===== src/rtl/snake_game_ctrl_if.sv =====
// Signal bundle between the key/collision sources and the snake game sequencer.
// Handshake: every input is a one-clock qualifier with no ready/backpressure (collide may be a level);
// move_tick is a one-clock strobe that validates dir in the same cycle; other outputs are held levels.
interface snake_game_ctrl_if #(
  parameter int SCORE_W = 8
);
  logic               frame_start;
  logic               key_w;
  logic               key_a;
  logic               key_s;
  logic               key_d;
  logic               collide;
  logic               food_eaten;
  logic               move_tick;
  logic [2:0]         dir;
  logic [1:0]         game_state;
  logic [SCORE_W-1:0] score;
  logic [3:0]         level;

  modport master (
    output frame_start, key_w, key_a, key_s, key_d, collide, food_eaten,
    input  move_tick, dir, game_state, score, level
  );

  modport slave (
    input  frame_start, key_w, key_a, key_s, key_d, collide, food_eaten,
    output move_tick, dir, game_state, score, level
  );
endinterface


===== src/rtl/snake_game_ctrl.sv =====
// Snake game sequencer: IDLE/PLAY/OVER state, frame-derived move ticks, reversal-proof
// direction filtering, saturating score and speed level.
module snake_game_ctrl #(
  parameter int TICK_BASE  = 12,
  parameter int TICK_MIN   = 3,
  parameter int LEVEL_STEP = 5,
  parameter int OVER_HOLD  = 120,
  parameter int SCORE_W    = 8
) (
  input  logic             clk,
  input  logic             reset,
  snake_game_ctrl_if.slave bus
);

  localparam int LEVEL_MAX = TICK_BASE - TICK_MIN;
  localparam int HOLD_W    = $clog2(OVER_HOLD + 1);
  localparam int STEP_W    = $clog2(LEVEL_STEP + 1);

  localparam logic [2:0] D_NONE  = 3'd0;
  localparam logic [2:0] D_UP    = 3'd1;
  localparam logic [2:0] D_LEFT  = 3'd2;
  localparam logic [2:0] D_DOWN  = 3'd3;
  localparam logic [2:0] D_RIGHT = 3'd4;
  localparam logic [2:0] D_OVER  = 3'd5;

  typedef enum logic [1:0] {
    S_IDLE = 2'd0,
    S_PLAY = 2'd1,
    S_OVER = 2'd2
  } state_t;

  state_t             state;
  logic [2:0]         dir_q;
  logic               tick_q;
  logic [SCORE_W-1:0] score_q;
  logic [3:0]         level_q;
  logic               pend_valid;
  logic [2:0]         pend_dir;
  logic [5:0]         frm_cnt;
  logic [5:0]         period_q;
  logic [STEP_W-1:0]  step_cnt;
  logic [HOLD_W-1:0]  hold_cnt;

  logic       key_any;
  logic [2:0] key_dir;
  logic [2:0] new_dir;
  logic [2:0] ref_dir;
  logic [2:0] ref_opp;
  logic [5:0] frm_next;
  logic [5:0] period_load;
  logic       tick_due;
  logic       key_legal;

  always_comb begin
    key_any = bus.key_w | bus.key_a | bus.key_s | bus.key_d;
    key_dir = D_RIGHT;
    if (bus.key_w)      key_dir = D_UP;
    else if (bus.key_a) key_dir = D_LEFT;
    else if (bus.key_s) key_dir = D_DOWN;

    new_dir     = pend_valid ? pend_dir : dir_q;
    frm_next    = frm_cnt + 6'd1;
    period_load = 6'(TICK_BASE) - {2'b00, level_q};
    tick_due    = bus.frame_start && (frm_next >= period_q);

    // On a tick cycle the pending move becomes the committed dir, so judge the key against that.
    ref_dir = tick_due ? new_dir : dir_q;
    ref_opp = D_NONE;
    case (ref_dir)
      D_UP:    ref_opp = D_DOWN;
      D_DOWN:  ref_opp = D_UP;
      D_LEFT:  ref_opp = D_RIGHT;
      D_RIGHT: ref_opp = D_LEFT;
      default: ref_opp = D_NONE;
    endcase
    key_legal = key_any && (key_dir != ref_dir) && (key_dir != ref_opp);
  end

  always_ff @(posedge clk or negedge reset) begin
    if (!reset) begin
      state      <= S_IDLE;
      dir_q      <= D_NONE;
      tick_q     <= 1'b0;
      score_q    <= '0;
      level_q    <= '0;
      pend_valid <= 1'b0;
      pend_dir   <= D_NONE;
      frm_cnt    <= '0;
      period_q   <= 6'(TICK_BASE);
      step_cnt   <= '0;
      hold_cnt   <= '0;
    end else begin
      case (state)
        S_IDLE: begin
          tick_q <= 1'b0;
          if (key_any) begin
            state      <= S_PLAY;
            dir_q      <= key_dir;
            score_q    <= '0;
            level_q    <= '0;
            pend_valid <= 1'b0;
            frm_cnt    <= '0;
            period_q   <= 6'(TICK_BASE);
            step_cnt   <= '0;
          end
        end

        S_PLAY: begin
          if (bus.collide) begin
            state      <= S_OVER;
            dir_q      <= D_OVER;
            tick_q     <= 1'b0;
            pend_valid <= 1'b0;
            hold_cnt   <= '0;
          end else begin
            tick_q <= tick_due;
            if (tick_due) begin
              frm_cnt    <= '0;
              period_q   <= period_load;
              dir_q      <= new_dir;
              pend_valid <= 1'b0;
            end else if (bus.frame_start) begin
              frm_cnt <= frm_next;
            end
            if (key_legal) begin
              pend_valid <= 1'b1;
              pend_dir   <= key_dir;
            end
            if (bus.food_eaten) begin
              if (score_q != {SCORE_W{1'b1}}) score_q <= score_q + 1'b1;
              if (step_cnt == STEP_W'(LEVEL_STEP - 1)) begin
                step_cnt <= '0;
                if (level_q < 4'(LEVEL_MAX)) level_q <= level_q + 4'd1;
              end else begin
                step_cnt <= step_cnt + 1'b1;
              end
            end
          end
        end

        S_OVER: begin
          tick_q <= 1'b0;
          if (bus.frame_start && (hold_cnt < HOLD_W'(OVER_HOLD))) hold_cnt <= hold_cnt + 1'b1;
          if (key_any && (hold_cnt == HOLD_W'(OVER_HOLD))) begin
            state <= S_IDLE;
            dir_q <= D_NONE;
          end
        end

        default: begin
          state  <= S_IDLE;
          dir_q  <= D_NONE;
          tick_q <= 1'b0;
        end
      endcase
    end
  end

  assign bus.move_tick  = tick_q;
  assign bus.dir        = dir_q;
  assign bus.game_state = state;
  assign bus.score      = score_q;
  assign bus.level      = level_q;

endmodule

===== src/flat_wrapper.sv =====
// flat-port wrapper written by rule: the top's interface ports become plain ports
module snake_game_ctrl_flat 
#(
  parameter int TICK_BASE  = 12,
  parameter int TICK_MIN   = 3,
  parameter int LEVEL_STEP = 5,
  parameter int OVER_HOLD  = 120,
  parameter int SCORE_W    = 8
)
  (clk, reset, bus_frame_start, bus_key_w, bus_key_a, bus_key_s, bus_key_d, bus_collide, bus_food_eaten, bus_move_tick, bus_dir, bus_game_state, bus_score, bus_level);
  snake_game_ctrl_if #(.SCORE_W(SCORE_W)) bus_i ();
  input  logic clk;
  input  logic reset;
  input wire logic [$bits(bus_i.frame_start)-1:0] bus_frame_start;
  input wire logic [$bits(bus_i.key_w)-1:0] bus_key_w;
  input wire logic [$bits(bus_i.key_a)-1:0] bus_key_a;
  input wire logic [$bits(bus_i.key_s)-1:0] bus_key_s;
  input wire logic [$bits(bus_i.key_d)-1:0] bus_key_d;
  input wire logic [$bits(bus_i.collide)-1:0] bus_collide;
  input wire logic [$bits(bus_i.food_eaten)-1:0] bus_food_eaten;
  output wire logic [$bits(bus_i.move_tick)-1:0] bus_move_tick;
  output wire logic [$bits(bus_i.dir)-1:0] bus_dir;
  output wire logic [$bits(bus_i.game_state)-1:0] bus_game_state;
  output wire logic [$bits(bus_i.score)-1:0] bus_score;
  output wire logic [$bits(bus_i.level)-1:0] bus_level;
  assign bus_i.frame_start = bus_frame_start;
  assign bus_i.key_w = bus_key_w;
  assign bus_i.key_a = bus_key_a;
  assign bus_i.key_s = bus_key_s;
  assign bus_i.key_d = bus_key_d;
  assign bus_i.collide = bus_collide;
  assign bus_i.food_eaten = bus_food_eaten;
  assign bus_move_tick = bus_i.move_tick;
  assign bus_dir = bus_i.dir;
  assign bus_game_state = bus_i.game_state;
  assign bus_score = bus_i.score;
  assign bus_level = bus_i.level;
  snake_game_ctrl #(.TICK_BASE(TICK_BASE), .TICK_MIN(TICK_MIN), .LEVEL_STEP(LEVEL_STEP), .OVER_HOLD(OVER_HOLD), .SCORE_W(SCORE_W)) u_core (.clk(clk), .reset(reset), .bus(bus_i));
endmodule

===== config.mk =====
export PLATFORM = ihp-sg13g2
export DESIGN_NAME = snake_game_ctrl_flat
export DESIGN_NICKNAME = d
export VERILOG_FILES = /design/src/rtl/snake_game_ctrl_if.sv /design/src/rtl/snake_game_ctrl.sv /design/src/flat_wrapper.sv
export SDC_FILE = /design/constraint.sdc
export NUM_CORES = 1
export LEC_CHECK = 0
export BUFFER_PORTS_ARGS = -buffer_cell sg13g2_buf_2
export CAP_MARGIN = 5
export CORE_MARGIN = 18
export CORE_UTILIZATION = 50
export DETAILED_ROUTE_END_ITERATION = 10
export PLACE_DENSITY = 0.71
export SYNTH_ARGS = -nofsm -noshare
export SYNTH_HDL_FRONTEND = slang
export SYNTH_SLANG_ARGS = --single-unit

===== constraint.sdc =====
create_clock -name clk -period 2.9 [get_ports clk]
set_clock_uncertainty 0.15 [all_clocks]
set_input_delay 0.58 -clock clk [delete_from_list [all_inputs] [get_ports clk]]
set_output_delay 0.58 -clock clk [all_outputs]
set_load 0.02 [all_outputs]

Yosys cells after proc, flatten, opt, wreduce, memory -nomap -nowiden
Cells that the tools add are included.
Cells by class
  order comparisons: 3
  $add $sub $neg: 6
  reduce and logical (&&, ||, !) cells: 18
  equality and inequality tests: 23
  mux-type cells: 49
  bitwise logic cells: 4
Operators by type and width (number)
  2-to-1 mux 6 bit: 7
  2-to-1 mux 3 bit: 12
  2-to-1 mux 8 bit: 4
  one-hot mux 6 bit (2 select lines): 2
  2-to-1 mux 4 bit: 5
  one-hot mux 8 bit (2 select lines): 1
  2-to-1 mux 7 bit: 2
  != test 2 x 1 -> 1 bit, second input constant: 7
  one-hot mux 7 bit (2 select lines): 1
  one-hot mux 3 bit (4 select lines): 1
  AND reduction 3 bit: 4
  AND reduction 4 bit: 3
  one-hot mux 3 bit (3 select lines): 1
  adder 8 x 1 -> 8 bit, second input constant: 1
  != test 8 bit, second input constant: 1
  one-hot mux 4 bit (2 select lines): 1
  adder 7 x 1 -> 7 bit, second input constant: 1
  equality test 7 bit, second input constant: 1
  < comparator 7 bit, second input constant: 1
  adder 6 x 1 -> 6 bit, second input constant: 1
  equality test 3 x 2 -> 1 bit, second input constant: 2
  equality test 3 bit, second input constant: 2
  >= comparator 6 bit: 1
  2-to-1 mux 1 bit: 6
  other kinds (23): 35
Storage, ports and cells
  word-level logic and storage cells: 114
  output and inout bits: 18
  input bits: 9
  flip-flop bits (word level): 44

Longest topological paths before layout
Gate-level depths: netlist of the first run.
  word-level depth: 11
  depth in mapped cells: 12
  mapped depth without buffers: 9

Least setup slack after synthesis of the first run
Ideal clock, no wire load.
  path kind: input to register
  from: in bus_key_s
  to: reg u_core.score_q[3], in the netlist u_core.bus.score[3]
  data required time: 2626 ps
  cell stages on the path: 8
  library setup time: 124 ps
  path buffers: 0
  path slack: 988 ps
  arrival time: 1638 ps
  cell sequence: nor3_2 > nor2b_2 > nor2b_1 > a21oi_1 > a21oi_1 > nand4_1 > xor2_1 > nor2_1
Between the ends
  cells in the longest elaborated chain, start to end: 4
Ends and longest elaborated chain
  start, declared: line flat_wrapper.sv:17  | input wire logic [$bits(bus_i.key_s)-1:0] bus_key_s;
  OR 1 bit (2 in a row): line snake_game_ctrl.sv:55  | key_any = bus.key_w | bus.key_a | bus.key_s | bus.key_d;
  != test 2 x 1 -> 1 bit (no source line)
  AND reduction 5 bit (no source line)
  end signal, assigned: line snake_game_ctrl.sv:130  | if (score_q != {SCORE_W{1'b1}}) score_q <= score_q + 1'b1;
  end, declared: line snake_game_ctrl.sv:35  | logic [SCORE_W-1:0] score_q;
No other way between the ends.
A chain may end at the register's enable or synchronous reset.

Worst setup path after layout of the first run
  from: reg u_core.frm_cnt[1]
  to: reg u_core.pend_dir[1]
Between the ends
  cells in the longest elaborated chain, start to end: 9
  elaborated cells between the ends (all ways): 14
  classes of those cells: 1 x add/sub; 1 x order compare; 6 x eq/ne; 2 x mux; 4 x reduce/logical
Ends and longest elaborated chain
  start, declared: line snake_game_ctrl.sv:39  | logic [5:0] frm_cnt;
  start signal, assigned: line snake_game_ctrl.sv:123  | frm_cnt <= frm_next;
  adder 6 x 1 -> 6 bit (*): line snake_game_ctrl.sv:62  | frm_next = frm_cnt + 6'd1;
  >= comparator 6 bit (*): line snake_game_ctrl.sv:64  | tick_due = bus.frame_start && (frm_next >= period_q);
  logical AND 1 bit (*): line snake_game_ctrl.sv:64
  2-to-1 mux 3 bit (*): line snake_game_ctrl.sv:67  | ref_dir = tick_due ? new_dir : dir_q;
  equality test 3 bit (tied with other cells): line snake_game_ctrl.sv:69  | case (ref_dir)
  one-hot mux 3 bit (4 select lines): line snake_game_ctrl.sv:69
  != test 3 bit: line snake_game_ctrl.sv:76  | key_legal = key_any && (key_dir != ref_dir) && (key_dir != ref_opp);
  logical AND 1 bit (*): line snake_game_ctrl.sv:76
  AND reduction 3 bit (no source line) (*)
  end signal, assigned: line snake_game_ctrl.sv:127  | pend_dir <= key_dir;
  end, declared: line snake_game_ctrl.sv:38  | logic [2:0] pend_dir;
Mark *: on every way between the ends. The rest lies on a longest branch, timed or not.

==> results by group, run 1 <==
Detailed routing
  • Number of optimization iterations in the first detailed-route pass: 4
  • Vias after detailed routing: 2275
  • Starting DRC count in detailed routing: 106
  • Detail-routed net length per standard cell: 21.94 um
  • Final WL: 7.877 mm
  • Metal2 wire length: 4.204 mm
  • Per-cell via count in the routed design: 6.337
  • Drc violations: 0
  • Detail Route Antenna Nets: 0
  • Detailed-routed wire length on Metal3: 3.536 mm
  • Metal4 WL post-DR: 137 um

Worst setup path
  • Element type at the critical path end: flip-flop
  • Cell Chain, Critical Path: buf_1 -> and4_1 -> nand3_1 -> nand3_1 -> o21ai_1 -> o21ai_1 -> mux2_1 -> o21ai_1 -> nand4_1 -> mux2_1
  • Data required time of the critical path: 2.86 ns
  • Critical path peak fanout: 7
  • Slowest cell delay on critical path: slightly below 0.3 ns
  • Critical path's most frequent cell: sg13g2_o21ai_1
  • Slowest-stage cell, CP: sg13g2_nand4_1
  • Arr. time, crit path: 2.15 ns
  • Setup CP Type: reg -> reg
  • Critical Path Start Type: flip-flop

Clock tree
  • Clock sinks: 43
  • CTS hold repair buffers: 0
  • Clock Latency Late Sink: 0.23 ns
  • Htree depth: 3
  • Clock transition at path regs: 0.05 ns
  • Number of buffers added by the clock tree synthesis step: 9
  • CTS tree: done
  • Clock root buffer master: sg13g2_buf_4
  • Clk buf depth: 2
  • PostCTS Resize Cnt: 0
  • Number of buffers added for setup after CTS: 0

Place
  • Post-place setup slack: 0.7399 ns
  • Cell area after placement: a little under 0.005 mm^2
  • Detailed placer's ending HPWL: 5.936 mm
  • Routability-driven placement congestion ratio: 0.4967
  • Count of buffers from port buffering: 26

Finish
  • Area Growth Syn to Fin: 8.327%
  • Fin area: 0.005028 mm^2
  • Layout Nets: ~370
  • N_diodes: 0
  • Layout cell share with drive strength beyond 1: 12.26%

Yosys
  • Synthesized net count: 322
  • Synthesis-stage register bit count: 43
  • Mux contribution to synthesized area: about 4.4%
  • Instance count of the mapped netlist: about 310
  • Xor-xnor portion of the synthesized cell area: 2.189%
  • Syn avg cell area: 14.83 um^2
  • Synth Flop Type: sg13g2_dfrbpq_1
  • Warning count from the yosys run: 1
  • Part of the Yosys area used for sequential elements: 45.39%
  • Synthesized cell area: 0.004641 mm^2
  • Synthesized-area fraction occupied by ao, oa, aoi and oai cells: 18.29%
  • Synth cell types: 32
  • Combinational family with the most area after synthesis: simple AND/OR/NAND/NOR gates
  • Simple-gate share of the synthesized area: 24.71%

Timing
  • Final worst setup slack: 0.7129 ns
  • Max Clk Rate: 0.4572 GHz
  • RSZ-0062 raised after global routing: no
  • Period Utilization, post-route: between 70% and 80%
  • Aggregate negative setup slack: 0 ns
  • Worst slew margin: 84.08%
  • Clock period minus final worst setup slack: 2.187 ns
  • Final number of setup-violating endpoints: 0
  • Slew of the pin with the lowest slew margin: about 0.40 ns
  • Final number of max-transition violations: 0
  • Final Hold Vio Count: 0
  • Max-fanout violation count: 0

Floorplan
  • Die boundary height: 132.3 um
  • Number of top-level pins: 27
  • Initial Utilization: 51.16%
  • Core region area: 0.009072 mm^2
  • Total number of tap cells: 0
  • Die Area: 0.01752 mm^2
  • Chip Width: ~130 um
  • Number of standard-cell rows in the floorplan: 25

Run
  • Max-cap violation count: 0

GRT
  • Gr usage total: 6.563%
  • Wire length of the first global-routing pass: 13.05 mm
  • Antenna violations before repair: 0
  • Via count of the first global-routing pass: 2223
  • Largest net degree at the start of global routing: 9
  • Remaining global-route overflow: 0

Worst hold path
  • Type of the worst min-delay path: reg -> reg

Pwr
  • Leakage power of the design: 268.8 nW
  • Peak VDD IR: 3.709 mV
  • Power per Cell Area: roughly 410 mW/mm^2

Status
  • Run status: finished, final reports clean
==> logic make-up after synthesis <==
kind of cell           Yosys count
multiplexers                    11
flip-flops                      43
XOR/XNOR                         7
AO/OA/AOI/OAI                   90
AND/OR/NAND/NOR                133
buffers and inverters           29
==> registers in the layout, indices dropped and copies added (netlist names), 2 cells and up <==
signal and cells:
u_core.step_cnt 3, u_core.pend_dir 3, u_core.hold_cnt 7, u_core.bus.game_state 2, u_core.bus.level 4, u_core.bus.score 8
u_core.frm_cnt 6, u_core.period_q 5, u_core.bus.dir 3
==> synth_stat cells (6+ instances only) <==
cell | number | area [um^2]
sg13g2_mux2_1 | 8 | 145.2
sg13g2_inv_1 | 16 | 87.09
sg13g2_nor3_1 | 7 | 63.50
sg13g2_xor2_1 | 6 | 87.09
sg13g2_nor2_1 | 40 | 290.3
sg13g2_a22oi_1 | 6 | 65.09
sg13g2_dfrbpq_1 | 43 | 2107
sg13g2_nand2_1 | 25 | 181.4
sg13g2_nand3_1 | 21 | 190.5
sg13g2_buf_1 | 7 | 50.80
sg13g2_and2_1 | 8 | 72.58
sg13g2_a21oi_1 | 20 | 181.4
sg13g2_o21ai_1 | 59 | 535.2
sg13g2_nand2b_1 | 11 | 99.79
==> worst paths after layout <==
| kind | start | endpoint | slack [ns] | cells after the start |
|---|---|---|---|---|
| max | u_core.frm_cnt[1]$_DFFE_PN0P_ | u_core.pend_dir[1]$_DFFE_PN0P_ | 0.71 | 10 |
| min | u_core.hold_cnt[6]$_DFFE_PN0P_ | u_core.hold_cnt[6]$_DFFE_PN0P_ | 0.15 | 1 |
| max reg2reg | u_core.frm_cnt[1]$_DFFE_PN0P_ | u_core.pend_dir[1]$_DFFE_PN0P_ | 0.71 | 10 |
| min reg2reg | u_core.hold_cnt[6]$_DFFE_PN0P_ | u_core.hold_cnt[6]$_DFFE_PN0P_ | 0.15 | 1 |
| max in group asynchronous | reset | u_core.bus.score[4]$_DFFE_PN0P_ | 1.67 | 3 |
| min in group asynchronous | reset | u_core.hold_cnt[0]$_DFFE_PN0P_ | 0.42 | 1 |
==> area by class of cell <==
class / count / area [um^2]
Clock inverter: 5 / 27.22
Timing Repair Buffer: 43 / 359.3
Sequential cell: 43 / 2107
Multi-Input combinational cell: 241 / 2302
Clock buffer: 9 / 130.6
Fill cell: 536 / 4044
Inverter: 18 / 101.6
==> power breakdown <==
part           switching, W  internal (W)
sequential         0.000111       0.00101
clock              0.000138      0.000119
combinational      0.000415      0.000253
==> metrics by stage <==
| stage | hold slack (ns) | utilization [%] | instances | power [W] |
|---|---|---|---|---|
| 2_1_floorplan | 0.1218 | - | 313 | 0.001616 |
| 3_3_place_gp | 0.1354 | 53.68 | 345 | 0.001780 |
| 4_1_cts | 0.1521 | 55.42 | 359 | 0.002055 |
| 3_5_place_dp | 0.1383 | 53.68 | 345 | 0.001797 |
| 5_1_grt | 0.1769 | 55.42 | 359 | 0.002175 |
| 6_report | 0.1522 | 55.42 | 359 | 0.002048 |
==> worst max-delay path: cells and delay by family, from the launching register on <==
family / cells / cell delay (ns)
mux: 2 / 0.43
simple gates: 4 / 0.72
flops: 1 / 0.20
buf+inv: 1 / 0.15
compound gates: 3 / 0.44
==> per-layer routing <==
metal / track usage [%] / part of all wire (%) / up-vias
Metal5: 0 / 0 / -
Metal4: 0 / 1.7 / 0
Metal3: 10.07 / 45 / 34
Metal2: 17.07 / 53 / 1029
Metal1: - / - / 1212
==> cells in the final DEF (no fill, tap or decap) <==
cell and instances:
sg13g2_a221oi_1 1, sg13g2_nand2b_1 11, sg13g2_a22oi_1 6, sg13g2_nor2_2 1
sg13g2_nor3_1 7, sg13g2_mux2_1 8, sg13g2_mux2_2 3, sg13g2_o21ai_1 59
sg13g2_nor4_1 2, sg13g2_a21o_1 3, sg13g2_a21oi_1 20, sg13g2_nand3_1 21
sg13g2_buf_4 9, sg13g2_and4_1 2, sg13g2_inv_2 2, sg13g2_nor2_1 40
sg13g2_a21o_2 1, sg13g2_nor2b_1 4, sg13g2_xor2_1 6, sg13g2_and2_1 8
sg13g2_inv_1 21, sg13g2_nor3_2 1, sg13g2_buf_1 17, sg13g2_xnor2_1 1
sg13g2_or3_1 1, sg13g2_and3_1 4, sg13g2_or4_1 1, sg13g2_nor2b_2 1
sg13g2_dfrbpq_1 43, sg13g2_buf_2 26, sg13g2_nand4_1 4, sg13g2_nand2_1 25
No activity file was read; power rests on OpenSTA's default activity.
==> inputs of run 2 (changes only) <==
Clock period 2.9 ns to 2.25 ns, I/O delays scaled along.
==> results by group, run 2 (synthesis gave the netlist of run 1 again) <==
GRT
  • Wire length of the first global-routing pass: 12.84 mm (-1.6%)
  • Largest net degree at the start of global routing: 9 (unchanged)
  • Gr usage total: 6.400% (-0.16 points)
  • Antenna violations before repair: 0 (unchanged)
  • Remaining global-route overflow: 0 (unchanged)
  • Via count of the first global-routing pass: 2211 (-0.54%)

Worst setup path
  • Destination of the critical timing path: u_core.pend_dir[2]$_DFFE_PN0P_
  • Element type at the critical path end: flip-flop
  • Total stage count of the critical path: 9 (-1)
  • Setup CP Type: reg -> reg
  • Slowest cell delay on critical path: 0.28 ns (about the same)
  • R2R depth: 9 (-1)
  • Worst Setup SP: u_core.frm_cnt[2]$_DFFE_PN0P_
  • Combined buffer and inverter count along the critical path: 0 (-1)
  • Startpoint of the worst-slack reg-to-reg timing path: u_core.frm_cnt[2]$_DFFE_PN0P_
  • Worst reg-to-reg setup slack: 0.18 ns (-0.54 ns)
  • Critical path peak fanout: 7 (unchanged)
  • Data required time of the critical path: 2.22 ns (-0.64 ns)
  • Slowest-stage cell, CP: sg13g2_o21ai_1
  • Critical Path Start Type: flip-flop
  • Arr. time, crit path: 2.04 ns (-0.11 ns)
  • Critical path's most frequent cell: sg13g2_o21ai_1
  • Top delay family on crit path: simple AND/OR/NAND/NOR gates
  • Cell Chain, Critical Path: and4_1 -> nand3_1 -> nand3_1 -> o21ai_1 -> o21ai_1 -> mux2_1 -> o21ai_1 -> nand4_1 -> mux2_1
  • Worst r2r dst: u_core.pend_dir[2]$_DFFE_PN0P_

Place
  • Count of buffers from port buffering: 26 (unchanged)
  • Detailed placer's ending HPWL: 6.017 mm (+1.4%)
  • Post-place setup slack: 0.1847 ns (-0.5552 ns)
  • Count of placed standard cells including taps: 347 (+0.58%)
  • Routability-driven placement congestion ratio: 0.4986 (+0.38%)
  • Cell area after placement: 0.004884 mm^2 (+0.30%)

Floorplan
  • Die boundary height: 132.3 um (unchanged)
  • Number of standard-cell rows in the floorplan: 25 (unchanged)
  • Number of top-level pins: 27 (unchanged)
  • Core region area: 0.009072 mm^2 (unchanged)
  • Chip Width: 132.3 um (unchanged)
  • Die Area: 0.01752 mm^2 (unchanged)
  • Initial Utilization: 51.16% (unchanged)
  • Total number of tap cells: 0 (unchanged)

Detailed routing
  • Detail-routed net length per standard cell: 21.78 um (-0.74%)
  • Metal4 WL post-DR: 162 um (+18%)
  • Starting DRC count in detailed routing: 168 (+58%)
  • Drc violations: 0 (unchanged)
  • Number of optimization iterations in the first detailed-route pass: 4 (unchanged)
  • Detail Route Antenna Nets: 0 (unchanged)
  • Final WL: 7.862 mm (-0.19%)
  • Detailed-routed wire length on Metal3: 3.561 mm (+0.71%)
  • Vias after detailed routing: 2264 (-0.48%)
  • Metal2 wire length: 4.119 mm (-2.0%)
  • Per-cell via count in the routed design: 6.271 (-1.0%)

Finish
  • Fin area: 0.005042 mm^2 (+0.29%)
  • Most frequent cells in the layout: 59 x sg13g2_o21ai_1, 43 x sg13g2_dfrbpq_1, 40 x sg13g2_nor2_1, 26 x sg13g2_buf_2, 25 x sg13g2_nand2_1
  • Layout cell share with drive strength beyond 1: 12.19% (-0.068 points)
  • Flip-flop count of the largest register after layout: 8 (unchanged)
  • N_diodes: 0 (unchanged)
  • Most common cell after layout, fill and taps aside: sg13g2_o21ai_1
  • Area Growth Syn to Fin: 8.640%
  • Layout Nets: 367 (+0.55%)
  • Number of cells in the finished layout apart from fillers: 361 (+0.56%)

Worst hold path
  • Type of the worst min-delay path: reg -> reg
  • Count of cells along the worst hold path: 1 (unchanged)

Timing
  • Final Hold Vio Count: 0 (unchanged)
  • Final number of setup-violating endpoints: 0 (unchanged)
  • Worst hold-check slack: 0.1622 ns (+0.009974 ns)
  • Max-fanout violation count: 0 (unchanged)
  • Max Clk Rate: 0.4821 GHz (+5.4%)
  • RSZ-0062 raised after global routing: no
  • Slew of the pin with the lowest slew margin: 0.3120 ns (-0.08714 ns)
  • Final number of max-transition violations: 0 (unchanged)
  • Final worst setup slack: 0.1757 ns (-0.5372 ns)
  • Period Utilization, post-route: 92.19% (+17 points)
  • Clock period minus final worst setup slack: 2.074 ns (-0.1128 ns)
  • Worst slew margin: 87.56% (+3.5 points)
  • Aggregate negative setup slack: 0 ns (unchanged)

Clock tree
  • Clock sinks: 43 (unchanged)
  • Clock transition at path regs: 0.05 ns (about the same)
  • Htree depth: 3 (unchanged)
  • Clock root buffer master: sg13g2_buf_4
  • Clock Latency Late Sink: 0.23 ns (about the same)
  • Clk buf depth: 2 (unchanged)
  • CTS hold repair buffers: 0 (unchanged)
  • CTS tree: done
  • Number of buffers added by the clock tree synthesis step: 9 (unchanged)

Pwr
  • Peak VDD IR: 2.997 mV (-19%)
  • Leakage power of the design: 270.6 nW (+0.67%)
  • Power per Cell Area: 523.2 mW/mm^2 (+28%)

Status
  • Run status: finished, final reports clean

Run
  • Max-cap violation count: 0 (unchanged)
[run 2: cell count changes in the layout (fill, tap and decap cells not counted), sizes merged]
cell / delta
buf: +2
[run 2: worst reg2reg max path, stage by stage, from the launching register on]
cell,delay (ns)
sg13g2_dfrbpq_1,0.24
sg13g2_and4_1,0.27
sg13g2_nand3_1,0.11
sg13g2_nand3_1,0.06
sg13g2_o21ai_1,0.07
sg13g2_o21ai_1,0.28
sg13g2_mux2_1,0.23
sg13g2_o21ai_1,0.09
sg13g2_nand4_1,0.26
sg13g2_mux2_1,0.19
[run 2: how the worst min path moves through the flow]
| stage | slack [ns] | start | end |
|---|---|---|---|
| finish | 0.16 | u_core.hold_cnt[6]$_DFFE_PN0P_ | u_core.hold_cnt[6]$_DFFE_PN0P_ |
| global route | 0.18 | u_core.hold_cnt[6]$_DFFE_PN0P_ | u_core.hold_cnt[6]$_DFFE_PN0P_ |
| CTS | 0.16 | u_core.hold_cnt[6]$_DFFE_PN0P_ | u_core.hold_cnt[6]$_DFFE_PN0P_ |
| detailed placement | 0.15 | u_core.hold_cnt[6]$_DFFE_PN0P_ | u_core.hold_cnt[6]$_DFFE_PN0P_ |
| global placement | 0.15 | u_core.hold_cnt[6]$_DFFE_PN0P_ | u_core.hold_cnt[6]$_DFFE_PN0P_ |
| floorplan | 0.12 | u_core.hold_cnt[6]$_DFFE_PN0P_ | u_core.hold_cnt[6]$_DFFE_PN0P_ |
[run 2: what timing repair did]
action,in CTS,in global routing
resized for setup,0,0
setup buffers,0,0
setup endpoints to repair,0,1
[run 2: power breakdown]
group | internal [W] | switching [W]
Clock | 0.000154 | 0.000175
Sequential | 0.00130 | 0.000145
Combinational | 0.000329 | 0.000531
[run 2: area by class of cell]
type | instances | area, um^2
timing repair buffer | 45 | 373.8
sequential | 43 | 2107
clock buffer | 9 | 130.6
clock inverter | 5 | 27.22
inverter | 18 | 101.6
fill | 519 | 4030
multi-input combinational | 241 | 2302
[run 2: metrics by stage]
| step | power [W] | util (%) |
|---|---|---|
| 5_1_grt | 0.002801 | 55.58 |
| 3_5_place_dp | 0.002319 | 53.84 |
| 3_3_place_gp | 0.002300 | 53.84 |
| 6_report | 0.002638 | 55.58 |
| 4_1_cts | 0.002649 | 55.58 |
| 2_1_floorplan | 0.002083 | - |
[run 2: routing by layer]
metal | up-vias | track usage [%] | share of wire, %
Metal2 | 1006 | 16.56 | 52
Metal3 | 39 | 9.885 | 45
Metal5 | - | 0 | 0.23
Metal4 | 2 | 0 | 2.1
Metal1 | 1217 | - | -
==> inputs of run 3 (changes only) <==
Settings changed: CORE_UTILIZATION 50 to 45, PLACE_DENSITY 0.71 to default.
==> results by group, run 3 (synthesis gave the netlist of run 1 again) <==
Floorplan
  • Number of top-level pins: 27 (unchanged)
  • Initial Utilization: 46.63% (-4.5 points)
  • Total number of tap cells: 0 (unchanged)
  • Core region area: 0.009954 mm^2 (+9.7%)
  • Number of standard-cell rows in the floorplan: 26 (+4.0%)
  • Die boundary height: 137.6 um (+3.9%)
  • Chip Width: 137.6 um (+3.9%)
  • Die Area: 0.01892 mm^2 (+8.0%)

Worst setup path
  • Element type at the critical path end: flip-flop
  • Worst Setup SP: u_core.frm_cnt[2]$_DFFE_PN0P_
  • Critical path peak fanout: 7 (unchanged)
  • Setup CP Type: reg -> reg
  • Arr. time, crit path: 1.99 ns (-0.05 ns)
  • Startpoint of the worst-slack reg-to-reg timing path: u_core.frm_cnt[2]$_DFFE_PN0P_
  • Critical Path Start Type: flip-flop
  • Data required time of the critical path: 2.21 ns (about the same)

Timing
  • Period Utilization, post-route: 90.27% (-1.9 points)
  • Final number of max-transition violations: 0 (unchanged)
  • Aggregate negative setup slack: 0 ns (unchanged)
  • Max-fanout violation count: 0 (unchanged)
  • Final Hold Vio Count: 0 (unchanged)
  • RSZ-0062 raised after global routing: no
  • Final worst setup slack: 0.2190 ns (+0.04328 ns)
  • Slew of the pin with the lowest slew margin: 0.2834 ns (-0.02867 ns)
  • Max Clk Rate: 0.4924 GHz (+2.1%)
  • Worst slew margin: 88.70% (+1.1 points)
  • Final number of setup-violating endpoints: 0 (unchanged)
  • Clock period minus final worst setup slack: 2.031 ns (-0.04328 ns)

Detailed routing
  • Final WL: 7.808 mm (-0.69%)
  • Detail Route Antenna Nets: 0 (unchanged)
  • Per-cell via count in the routed design: 6.181 (-1.4%)
  • Vias after detailed routing: 2250 (-0.62%)
  • Drc violations: 0 (unchanged)
  • Starting DRC count in detailed routing: 112 (-33%)
  • Number of optimization iterations in the first detailed-route pass: 4 (unchanged)
  • Detail-routed net length per standard cell: 21.45 um (-1.5%)

Place
  • Detailed placer's ending HPWL: 5.906 mm (-1.8%)
  • Routability-driven placement congestion ratio: 0.4985 (about the same)
  • Post-place setup slack: 0.1128 ns (-0.07191 ns)
  • Count of buffers from port buffering: 26 (unchanged)

Pwr
  • Leakage power of the design: 321.6 nW (+19%)
  • Power per Cell Area: 521.4 mW/mm^2 (-0.35%)
  • Peak VDD IR: 3.720 mV (+24%)
  • Reported net switching power: 0.0008541 W (+0.38%)
  • Clock group share of total power: 12.6% (about the same)
  • Combinational fraction of design power: 32.3% (-0.3 points)
  • Design internal power: 0.001787 W (about the same)
  • Design Power: 0.002641 W (+0.12%)
  • Share of total power in sequential cells: 55.1% (+0.2 points)
  • Fraction of power spent switching nets: 32.34% (+0.085 points)

Finish
  • Flip-flop count of the largest register after layout: 8 (unchanged)
  • Area Growth Syn to Fin: 9.148%
  • Most common cell after layout, fill and taps aside: sg13g2_o21ai_1
  • Most frequent cells in the layout: 59 x sg13g2_o21ai_1, 43 x sg13g2_dfrbpq_1, 40 x sg13g2_nor2_1, 27 x sg13g2_buf_2, 25 x sg13g2_nand2_1
  • Layout cell share with drive strength beyond 1: 12.36% (+0.17 points)
  • Final-layout fill cell count: 601 (+16%)
  • N_diodes: 0 (unchanged)
  • Share of the core filled with cells in the final layout: 50.89% (-4.7 points)
  • Layout Nets: 370 (+0.82%)

Clock tree
  • CTS tree: done
  • Number of buffers added by the clock tree synthesis step: 9 (unchanged)
  • Clock root buffer master: sg13g2_buf_4
  • Clk buf depth: 2 (unchanged)
  • Clock Latency Late Sink: 0.23 ns (about the same)
  • Clock sinks: 43 (unchanged)
  • Clock transition at path regs: 0.05 ns (about the same)
  • Htree depth: 3 (unchanged)
  • PostCTS Resize Cnt: 0 (unchanged)

GRT
  • Remaining global-route overflow: 0 (unchanged)
  • Wire length of the first global-routing pass: 12.68 mm (-1.2%)
  • Via count of the first global-routing pass: 2216 (+0.23%)
  • Antenna violations before repair: 0 (unchanged)
  • Largest net degree at the start of global routing: 9 (unchanged)
  • Gr usage total: 5.759% (-0.64 points)

Worst hold path
  • Type of the worst min-delay path: reg -> reg
  • Launch instance of the worst min-delay path: u_core.hold_cnt[6]$_DFFE_PN0P_

Run
  • Max-cap violation count: 0 (unchanged)

Status
  • Run status: finished, final reports clean
[run 3: changes by cell type in the layout (fill, tap and decap cells not counted), sizes merged]
cell	before	now
buf	54	57
[run 3: worst paths after layout]
check / cells past startpoint / to / slack (ns)
setup / recovery: 10 / u_core.pend_dir[2]$_DFFE_PN0P_ / 0.22
hold / removal: 1 / u_core.hold_cnt[6]$_DFFE_PN0P_ / 0.16
setup reg to reg: 10 / u_core.pend_dir[2]$_DFFE_PN0P_ / 0.22
hold reg to reg: 1 / u_core.hold_cnt[6]$_DFFE_PN0P_ / 0.16
max in group asynchronous: 3 / u_core.bus.score[4]$_DFFE_PN0P_ / 1.14
min in group asynchronous: 1 / u_core.frm_cnt[3]$_DFFE_PN0P_ / 0.32
[run 3: layout make-up]
type / instances / area, um^2 / area share, %
sequential: 43 / 2107 / 41.58
clock buffer: 9 / 130.6 / 2.579
timing repair buffer: 48 / 397.4 / 7.844
clock inverter: 5 / 27.22 / 0.5372
inverter: 18 / 101.6 / 2.006
multi-input combinational: 241 / 2302 / 45.45
[run 3: per-layer routing]
metal	vias up	routed length [um]	track usage, %
Metal4	0	61	0
Metal2	1013	4110	14.04
Metal1	1221	-	-
Metal5	-	0	0
Metal3	16	3635	9.539
[run 3: timing repair]
action                     in CTS  in global routing
setup endpoints to repair       0                  3
hold buffers                    0                  0
setup buffers                   0                  3
[run 3: critical path, cell delays in order, from the launching register on]
cell and delay, ns:
sg13g2_dfrbpq_1 0.25, sg13g2_and4_1 0.27, sg13g2_xor2_1 0.13, sg13g2_a21o_2 0.12, sg13g2_and3_1 0.12, sg13g2_o21ai_1 0.10
sg13g2_buf_2 0.12, sg13g2_buf_1 0.07, sg13g2_mux2_2 0.14, sg13g2_nand4_1 0.26, sg13g2_mux2_1 0.19
[run 3: per-stage QoR]
stage | hold slack [ns] | instances | instance area [um^2]
2_1_floorplan | 0.1218 | 313 | 4641
3_3_place_gp | 0.1461 | 347 | 4884
3_5_place_dp | 0.1434 | 347 | 4884
4_1_cts | 0.1587 | 361 | 5042
5_1_grt | 0.1768 | 364 | 5066
6_report | 0.1573 | 364 | 5066
[run 3: power groups by stage]
stage / Combinational (W) / Clock, W / Sequential (W)
floorplan: 0.000622 / 0 / 0.00146
global placement: 0.000845 / 0 / 0.00147
CTS: 0.000856 / 0.000339 / 0.00145
detailed placement: 0.000851 / 0 / 0.00147
global route: 0.000963 / 0.000367 / 0.00148
finish: 0.000853 / 0.000332 / 0.00146
